==> config.mk <==
export PLATFORM = ihp-sg13g2
export DESIGN_NAME = chip8_keypad_scanner
export DESIGN_NICKNAME = d
export VERILOG_FILES = /design/src/rtl/chip8_keypad_scanner.sv
export SDC_FILE = /design/constraint.sdc
export NUM_CORES = 1
export LEC_CHECK = 0
export BUFFER_PORTS_ARGS = -buffer_cell sg13g2_buf_2
export CORE_MARGIN = 22
export CORE_UTILIZATION = 45
export DETAILED_ROUTE_END_ITERATION = 8
export GPL_ROUTABILITY_DRIVEN = 1
export GPL_TIMING_DRIVEN = 0
export PLACE_DENSITY_LB_ADDON = 0.3
export SYNTH_ARGS = -nofsm -noshare
export SYNTH_HDL_FRONTEND = slang
export SYNTH_SLANG_ARGS = --single-unit
export TNS_END_PERCENT = 20
==> constraint.sdc <==
create_clock -name clk -period 1.9 [get_ports clk]
set_clock_uncertainty 0.05 [all_clocks]
set_input_delay 0 -clock clk [delete_from_list [all_inputs] [get_ports clk]]
set_output_delay 0 -clock clk [all_outputs]
set_load 0.1 [all_outputs]
==> src/rtl/chip8_keypad_scanner.sv <==
// CHIP-8 4x4 hex keypad scanner: row scan, debounced key state,
// and a single-entry key-press event for the CPU wait-for-key path.
module chip8_keypad_scanner #(
   parameter int SCAN_DIV = 1000,
   parameter int DEBOUNCE = 4
) (
   input  logic        clk,
   input  logic        rst_n,
   output logic [3:0]  row_n,
   input  logic [3:0]  col_n,
   output logic [15:0] keys,
   output logic        key_valid,
   output logic [3:0]  key_code,
   input  logic        key_ack
);

   localparam int CW = $clog2(SCAN_DIV);
   localparam int SW = $clog2(DEBOUNCE + 1);
   localparam logic [CW-1:0] CNT_LAST = CW'(SCAN_DIV - 1);
   localparam logic [SW-1:0] STB_MAX  = SW'(DEBOUNCE);

   typedef enum logic {IDLE, PENDING} ev_state_t;

   logic [3:0]    col_s1, col_s2;
   logic [CW-1:0] cnt;
   logic [1:0]    row_idx;
   logic [15:0]   snap, prev;
   logic          snap_done, seen;
   logic [SW-1:0] stable, stable_d;
   logic [15:0]   snap_keys, new_press;
   logic          upd, hit;
   ev_state_t     state, state_d;
   logic [3:0]    code_d, low_key;

   // matrix bit r*4+c -> CHIP-8 key number
   function automatic logic [15:0] to_keys(input logic [15:0] m);
      logic [15:0] k;
      k = '0;
      k[1]  = m[0];  k[2]  = m[1];  k[3]  = m[2];  k[12] = m[3];
      k[4]  = m[4];  k[5]  = m[5];  k[6]  = m[6];  k[13] = m[7];
      k[7]  = m[8];  k[8]  = m[9];  k[9]  = m[10]; k[14] = m[11];
      k[10] = m[12]; k[0]  = m[13]; k[11] = m[14]; k[15] = m[15];
      return k;
   endfunction

   always_ff @(posedge clk or negedge rst_n) begin
      if (!rst_n) begin
         col_s1 <= '0;
         col_s2 <= '0;
      end else begin
         col_s1 <= ~col_n;
         col_s2 <= col_s1;
      end
   end

   always_ff @(posedge clk or negedge rst_n) begin
      if (!rst_n) begin
         cnt       <= '0;
         row_idx   <= '0;
         row_n     <= 4'b1110;
         snap      <= '0;
         snap_done <= 1'b0;
      end else if (cnt == CNT_LAST) begin
         cnt                     <= '0;
         row_idx                 <= row_idx + 2'd1;
         row_n                   <= {row_n[2:0], row_n[3]};
         snap[{row_idx, 2'b00} +: 4] <= col_s2;
         snap_done               <= (row_idx == 2'd3);
      end else begin
         cnt       <= cnt + CW'(1);
         snap_done <= 1'b0;
      end
   end

   always_comb begin
      stable_d = stable;
      if (snap_done) begin
         if (seen && snap == prev)
            stable_d = (stable == STB_MAX) ? stable : stable + SW'(1);
         else
            stable_d = SW'(1);
      end
   end

   assign upd       = snap_done && (stable_d == STB_MAX);
   assign snap_keys = to_keys(snap);
   assign new_press = snap_keys & ~keys;
   assign hit       = upd && (new_press != 16'h0000);

   always_ff @(posedge clk or negedge rst_n) begin
      if (!rst_n) begin
         prev   <= '0;
         seen   <= 1'b0;
         stable <= '0;
         keys   <= '0;
      end else begin
         if (snap_done) begin
            prev   <= snap;
            seen   <= 1'b1;
            stable <= stable_d;
         end
         if (upd)
            keys <= snap_keys;
      end
   end

   always_comb begin
      low_key = 4'h0;
      for (int i = 15; i >= 0; i--)
         if (new_press[i])
            low_key = 4'(i);
   end

   // a fresh press on the ack cycle replaces the consumed event
   always_comb begin
      state_d = state;
      code_d  = key_code;
      unique case (state)
         IDLE: begin
            if (hit) begin
               state_d = PENDING;
               code_d  = low_key;
            end
         end
         PENDING: begin
            if (hit && key_ack)
               code_d = low_key;
            else if (key_ack)
               state_d = IDLE;
         end
         default: state_d = IDLE;
      endcase
   end

   always_ff @(posedge clk or negedge rst_n) begin
      if (!rst_n) begin
         state    <= IDLE;
         key_code <= 4'h0;
      end else begin
         state    <= state_d;
         key_code <= code_d;
      end
   end

   assign key_valid = (state == PENDING);

endmodule

# Word-level counts from Yosys, hierarchy flattened
# Cells that the tools add are included.
[op_classes] bitwise_logic=4 reduce_logical=6 muxes=29 addsub=4 n_eq_ne=7 n_shift=2
[op_table] cell="$mux 4" count=18
[op_table] cell="$and 16x16->16" count=1
[op_table] cell="$bwmux 16" count=1
[op_table] cell="$eq 16x16->1" count=1
[op_table] cell="$not 16->16" count=1
[op_table] cell="$reduce_bool 16->1" count=1
[op_table] cell="$shift 4x6->16 const A" count=1
[op_table] cell="$shiftx 4x6->16" count=1
[op_table] cell="$add 10x1->10 const B" count=1
[op_table] cell="$eq 10x10->1 const B" count=1
[op_table] cell="$mux 10" count=1
[op_table] cell="$mux 3" count=3
[op_table] cell="$pmux 4 s2" count=1
[op_table] cell="$eq 3x3->1 const B" count=2
[op_table] cell="$neg 4->6" count=1
[op_table] cell="$logic_and 1x1->1" count=4
[op_table] cell="$mux 1" count=4
[op_table] cell="$not 4->4" count=1
[op_table] cell="$add 3x1->3 const B" count=1
[op_table] cell="$add 2x1->2 const B" count=1
[op_table] cell="$eq 2x2->1 const B" count=1
[op_table] cell="$ne 2x1->1 const B" count=1
[op_table] cell="$ne 2x2->1 const B" count=1
[op_table] cell="$pmux 1 s2" count=1
[op_table] cell="other kinds (2)" count=2
[totals] ff_bits=82 out_inout_bits=25 input_bits=7

# Depth between registers and ports, before layout
# Gate-level depths: netlist of run 1.
[logic_depth] depth_word=20 ltp_mapped=8 ltp_nobuf=6

# Least setup slack after synthesis of run 1
# No wires, ideal clock.
[synth_timing] kind="reg2reg" start="register keys[14]" end="register key_code[0]" synth_period_minus_slack_ns=1.459 path_stages_with_launch=7 t_arrival_ns=1.289 slack_ns=0.441 path_buffers=0 setup_ns=0.120 cell_sequence="dfrbpq_1 > nand2b_1 > nand4_1 > or3_1 > nor3_1 > nor3_2 > mux2_1"
[synth_between] elab_chain_len=19
[synth_rtl] item="start: declaration" line="11" text="output logic [15:0] keys,"
[synth_rtl] item="start signal: assignment" line="103" text="keys <= snap_keys;"
[synth_rtl] item="$not 16->16 (*)" line="87" text="assign new_press = snap_keys & ~keys;"
[synth_rtl] item="$and 16x16->16 (*)" line="87"
[synth_rtl] item="$mux 4 (15 in a row)" line="110" text="if (new_press[i])"
[synth_rtl] item="$mux 4 (on tied branches)" line="126, 120"
[synth_rtl] item="$pmux 4 s2" line="118" text="unique case (state)"
[synth_rtl] item="end signal: assignment" line="141" text="key_code <= code_d;"
[synth_rtl] item="end: declaration" line="13" text="output logic [3:0] key_code,"
# Mark *: on every way between the ends. The rest lies on a longest branch, timed or not. The select of a mux whose other input is x is not followed.
# A chain may end at the register's enable or synchronous reset.

# Worst setup path in the final report of run 1
[layout_timing] start="register snap[10]" end="register keys[6]"
[layout_between] elab_chain_len=6
[layout_rtl] item="start: declaration" line="27" text="logic [15:0] snap, prev;"
[layout_rtl] item="start signal: indexed assignment" line="67" text="snap[{row_idx, 2'b00} +: 4] <= col_s2;"
[layout_rtl] item="$eq 16x16->1" line="78" text="if (seen && snap == prev)"
[layout_rtl] item="$logic_and 1x1->1" line="78"
[layout_rtl] item="$mux 3" line="78"
[layout_rtl] item="$mux 3" line="77" text="if (snap_done) begin"
[layout_rtl] item="$eq 3x3->1" line="85" text="assign upd = snap_done && (stable_d == STB_MAX);"
[layout_rtl] item="$logic_and 1x1->1" line="85"
# Every way passes these cells.

==> reports/qor.txt, run 1 <==
Final Cycle Share -> 92.7%
top-area cell type share of the netlist area -> 60.8%
maximum clock path buffer count -> 2
area grow syn2layout -> 14.9%
Tightest Pin Transition -> 302 ps
WL/cell -> 26.4 um
Slew Limit Fails -> 0
worst hold path depth -> 3
Setup CP Type -> reg2reg
Synth top cells by count -> dfrbpq_1, mux2_1, inv_1, nand2_1, o21ai_1
initial core utilization -> 46.6%
final WL -> 10,600 um
die footprint -> 27,300 um2
RSZ-0062 raised after global routing -> false
synthesized flop and latch total -> 82
hold endpoint -> col_s1[3]$_DFF_PN0_
Ys Warns -> 1
min-delay worst type -> in2reg
Slew HR -> 88.0%
register-to-register path setup slack -> 140 ps
P_leak -> 0.455 uW
FF/Latch Area -> 4020 um2
Mapped Avg Cell Area -> 21.0 um2
die width -> 165 um
hpwl dp -> 7940 um
GRT Total Usage -> 5.56%
VDD IR max -> 0.00522 V
failing checks -> max-fanout violations
Reg-to-Reg Start -> snap[10]$_DFFE_PN0P_
Clk pin slew, worst setup/hold paths -> 30 ps
largest cells by area after synthesis -> dfrbpq_1, mux2_1, xor2_1, o21ai_1, nand2_1
post-route setup TNS -> 0 ps
CTS Sinks -> 82
Net count, final -> 397
# fillers -> 765
final worst slack -> 140 ps
clock buffer count from CTS -> 17
placer congestion estimate -> 0.478
GRT overflow -> 0
CTS H-Tree Depth -> 4
Reg2Reg Capture Point -> keys[6]$_DFFE_PN0P_
Die Y -> 165 um
core area -> 14,200 um2
largest net degree at the start of global routing -> 17
Iter 0 DRT Violations -> 111
Post-CTS Setup Inserts -> 0
endpoints failing setup -> 0
maxcap violations -> 0
Synth Net Count -> 322
Vias/cell -> 6.12
Reg2Reg Depth -> 8
crit-path max FO -> 8
final hold vios -> 0
mapped cell area -> 6610 um2
cell taking the most area after synthesis -> dfrbpq_1
nature of the critical path endpoint -> register
Pwr Density -> 458 nW/um2
Synth Flop Type -> dfrbpq_1
Rows -> 31
IO Port Bufs -> 31
status -> complete, but fails checks
Seq/Total Area, Yosys -> 60.8%
ANT cells -> 0
Residual DRC -> 0
worst skew pair latency -> 330 ps
antenna violations before repair -> 0
Tapcell Cnt -> 0
Post-DRT Antenna Nets -> 0
Mapped Cells -> 315
vias in the first global route -> 2,608
startpoint types -> register
count leader, synth -> dfrbpq_1
First-pass DRT Iterations -> 4
Unique masters post-synth -> 29
wire length of the first global-routing pass -> 16,600 um
multi-input logic area -> 2380 um2
root buffer cell -> buf_4
I/O pins -> 32
via count -> 2,459
CTS tree -> built
share of cells above drive strength 1 -> 13.7%
Design Power -> 3480 uW
max-fanout violation count -> 1
fmax -> 568 MHz
Post-Place Setup Slack -> 85.0 ps
Final min period -> 1760 ps
WP data required -> 2070 ps
hold path startpoint -> col_n[3]
origin of the worst setup path -> snap[10]$_DFFE_PN0P_
CP Data Arrival Time -> 1930 ps
-- worst max-delay path, cell delays in order (launching register included) --
cell      delay, ps
dfrbpq_1        240
inv_1            70
a221oi_1        200
nand4_1         230
or4_1           250
buf_1           140
buf_2           140
buf_2           170
mux2_1          160
-- layout by cell type (no fill, tap or decap), types with 2 or more instances in the layout --
master and n:
a221oi_1 4, and2_1 2, nor2_1 13, nand3_1 5
nor3_2 3, a21oi_1 11, nand2_1 20, and4_1 3
buf_2 33, nand2b_1 14, nand4_1 4, nor2b_1 11
mux2_1 48, or2_1 3, buf_1 26, o21ai_1 17
nor4_1 2, buf_8 16, a22oi_1 4, nand3b_1 2
or3_1 3, inv_1 40, xnor2_1 3, dlygate4sd3_1 6
xor2_1 15, a21o_1 2, nor3_1 6, dfrbpq_1 82
-- state kept, by name, indices dropped and copies added, names as in the netlist --
name and count:
cnt 10, col_s1 4, col_s2 4, key_code 4, key_valid 1, keys 16
prev 16, row_idx 2, row_n 4, seen 1, snap 16, snap_done 1
stable 3
-- how the worst max path moves through the flow --
stage,endpoint
3_3_place_gp,keys[7]$_DFFE_PN0P_
3_5_place_dp,keys[14]$_DFFE_PN0P_
6_report,keys[6]$_DFFE_PN0P_
5_1_grt,keys[7]$_DFFE_PN0P_
4_1_cts,keys[7]$_DFFE_PN0P_
2_1_floorplan,key_code[0]$_DFFE_PN0P_
-- per-layer routing --
layer	share of wire, %	wire length, um	GRT usage [%]	vias to the layer above
Metal3	45	4750	9.06	44
Metal2	54	5690	13.7	1111
Metal1	-	-	-	1302
Metal5	0.0094	1	0	-
Metal4	1.5	164	0	2
-- report_power, final --
part | switching, uW | internal (uW)
clock network | 459 | 657
registers | 3.93 | 2320
logic | 26.4 | 14.3
-- final cells by class --
class / instances / area share [%]
clock buffer: 17 / 5.16
clock inverter: 14 / 1.00
timing repair buffer: 56 / 6.83
buffer: 9 / 0.884
multi-input combinational: 198 / 31.4
inverter: 26 / 1.86
sequential: 82 / 52.9
-- through the flow --
stage | std cells | utilization (%) | hold slack (ps) | area, um2
2_1_floorplan | 315 | - | 0.838 | 6610
3_3_place_gp | 346 | 48.6 | 59.1 | 6890
3_5_place_dp | 365 | 49.6 | 58.2 | 7030
4_1_cts | 402 | 53.6 | 66.9 | 7600
5_1_grt | 402 | 53.6 | 56.4 | 7600
6_report | 402 | 53.6 | 77.8 | 7600
-- timing repair --
action | CTS | global route
gates resized for setup | 0 | 1
hold endpoints to repair | 11 | 0
setup endpoints to repair | 0 | 8
hold buffers | 6 | 0
-- kinds of logic (layout without fill, tap and decap cells) --
kind of cell | after synthesis | count (layout) | synth area share [%]
mux | 48 | 48 | 13.2
xor+xnor | 18 | 18 | 3.95
buf+inv | 35 | 122 | 3.16
flops | 82 | 82 | 60.8
compound gates | 38 | 38 | 5.76
simple gates | 94 | 94 | 13.2
Note: power is estimated with default switching activity, not from simulation.
==> run 2: changes to the inputs <==
- clock period: 1.9 -> 2.1 ns (I/O delays scaled with it)
==> run 2 against run 1 <==
The flow still finishes with violations (max-fanout violations). Flip-flop and latch count unchanged. Critical path depth unchanged. Non-clock buffer count unchanged. Critical endpoint unchanged. Largest cell class unchanged.
==> reports/qor.txt, run 2 (same netlist as run 1, synthesis figures left out) <==
status -> complete, but fails checks
failing checks -> max-fanout violations
post-route setup TNS -> 0 ps (unchanged)
Tapcell Cnt -> 0 (unchanged)
area post-placement -> 7030 um2 (unchanged)
nature of the critical path endpoint -> register
die footprint -> 27,300 um2 (unchanged)
crit-path max cell delay -> 250 ps (about the same)
die width -> 165 um (unchanged)
Slew Limit Fails -> 0 (unchanged)
Vias/cell -> 6.08 (-0.57%)
Tightest Pin Transition -> 301 ps (-0.912 ps)
Final Cycle Share -> 88.6% (-4.0 points)
final hold vios -> 0 (unchanged)
Reg2Reg Depth -> 8 (unchanged)
endpoints failing setup -> 0 (unchanged)
Setup CP Type -> reg2reg
ANT cells -> 0 (unchanged)
GRT Total Usage -> 5.56% (unchanged)
largest net degree at the start of global routing -> 17 (unchanged)
final worst slack -> 239 ps (+99.3 ps)
maxcap violations -> 0 (unchanged)
share of cells above drive strength 1 -> 13.4% (-0.25 points)
area grow syn2layout -> 14.9% (about the same)
Reg2Reg Capture Point -> keys[6]$_DFFE_PN0P_
CTS H-Tree Depth -> 4 (unchanged)
max-fanout violation count -> 1 (unchanged)
antenna violations before repair -> 0 (unchanged)
register-to-register path setup slack -> 240 ps (+100 ps)
GRT overflow -> 0 (unchanged)
hold path startpoint -> col_n[3]
placer congestion estimate -> 0.478 (unchanged)
CTS Sinks -> 82 (unchanged)
worst skew pair latency -> 330 ps (about the same)
Net count, final -> 397 (unchanged)
initial core utilization -> 46.6% (unchanged)
Post-DRT Antenna Nets -> 0 (unchanged)
hpwl dp -> 7940 um (unchanged)
Post-Place Setup Slack -> 285 ps (+200 ps)
Clk pin slew, worst setup/hold paths -> 30 ps (about the same)
hold endpoint -> col_s1[3]$_DFF_PN0_
vias in the first global route -> 2,608 (unchanged)
# fillers -> 766 (+0.13%)
root buffer cell -> buf_4
via count -> 2,445 (-0.57%)
Iter 0 DRT Violations -> 103 (-7.2%)
clock buffer count from CTS -> 17 (unchanged)
IO Port Bufs -> 31 (unchanged)
Pwr Density -> 415 nW/um2 (-9.5%)
worst hold path depth -> 3 (unchanged)
Slew HR -> 88.0% (about the same)
Top delay family on crit path -> buffers and inverters
cell breakdown of the critical path -> inv_1, a221oi_1, nand4_1, or4_1, buf_1, buf_2, buf_1, mux2_1
core area -> 14,200 um2 (unchanged)
top flop regs -> keys x16, prev x16, snap x16
WL/cell -> 26.4 um (about the same)
First-pass DRT Iterations -> 4 (unchanged)
slowest cell on the critical path -> or4_1
min-delay worst type -> in2reg
maximum clock path buffer count -> 2 (unchanged)
Buf+Inv Stages, Crit Path -> 4 (unchanged)
Most common cell on crit path -> buf_1
fin area -> 7600 um2 (about the same)
Residual DRC -> 0 (unchanged)
startpoint types -> register
P_leak -> 0.455 uW (about the same)
final WL -> 10,600 um (about the same)
Reg-to-Reg Start -> snap[10]$_DFFE_PN0P_
WP data required -> 2260 ps (+190 ps)
fmax -> 537 MHz (-5.4%)
VDD IR max -> 0.00472 V (-9.5%)
highest-count cells in the layout ignoring fill and taps -> dfrbpq_1, mux2_1, inv_1
crit-path max FO -> 8 (unchanged)
Die Y -> 165 um (unchanged)
most common cell after layout, fill and taps aside -> dfrbpq_1
CP Data Arrival Time -> 2030 ps (+100 ps)
RSZ-0062 raised after global routing -> false
Final min period -> 1860 ps (+101 ps)
Rows -> 31 (unchanged)
wire length of the first global-routing pass -> 16,600 um (unchanged)
CTS tree -> built
I/O pins -> 32 (unchanged)
## run 2: timing repair
item / 4_1_cts / 5_1_grt
gates resized for setup: 0 / 0
setup buffers: 0 / 0
hold buffers: 6 / 0
hold endpoints to repair: 11 / 0
## run 2: metrics by stage
step                utilization [%]  instances  hold slack, ps  power, uW
finish                         53.6        402            78.2       3150
global route                   53.6        402            56.4       3230
CTS                            53.6        402            66.9       3170
detailed placement             49.6        365            58.2       2160
global placement               48.6        346            59.1       2150
floorplan                         -        315           0.838       2130
## run 2: worst max-delay path by stage
stage / startpoint / endpoint / depth (start not counted)
finish: snap[10]$_DFFE_PN0P_ / keys[6]$_DFFE_PN0P_ / 8
global route: snap[15]$_DFFE_PN0P_ / keys[7]$_DFFE_PN0P_ / 8
CTS: snap[15]$_DFFE_PN0P_ / keys[7]$_DFFE_PN0P_ / 8
detailed placement: snap[15]$_DFFE_PN0P_ / keys[14]$_DFFE_PN0P_ / 8
global placement: snap[15]$_DFFE_PN0P_ / keys[7]$_DFFE_PN0P_ / 7
floorplan: keys[14]$_DFFE_PN0P_ / key_code[0]$_DFFE_PN0P_ / 6
## run 2: cell type report
class	instances	area [um2]	area share, %
Buffer	9	67.1	0.884
Sequential cell	82	4020	52.9
Multi-Input combinational cell	198	2380	31.4
Inverter	26	142	1.86
Clock inverter	14	76.2	1.00
Timing Repair Buffer	56	517	6.81
Clock buffer	17	392	5.16
## run 2: power breakdown
group	internal, uW	total [uW]	switching [uW]
sequential	2100	2100	3.55
combinational	13.0	36.9	23.9
clock	594	1010	414
total	2710	3150	442
## run 2: tightest hold or removal path, stage by stage
cell	delay, ps
dlygate4sd3_1	340
buf_2	70
inv_1	20
## run 2: routing by layer
layer | vias to the layer above | share of wire [%] | track usage [%] | wire length [um]
Metal5 | - | 0.0094 | 0 | 1
Metal4 | 2 | 1.6 | 0 | 165
Metal3 | 45 | 45 | 9.06 | 4720
Metal2 | 1096 | 54 | 13.7 | 5720
Metal1 | 1302 | - | - | -
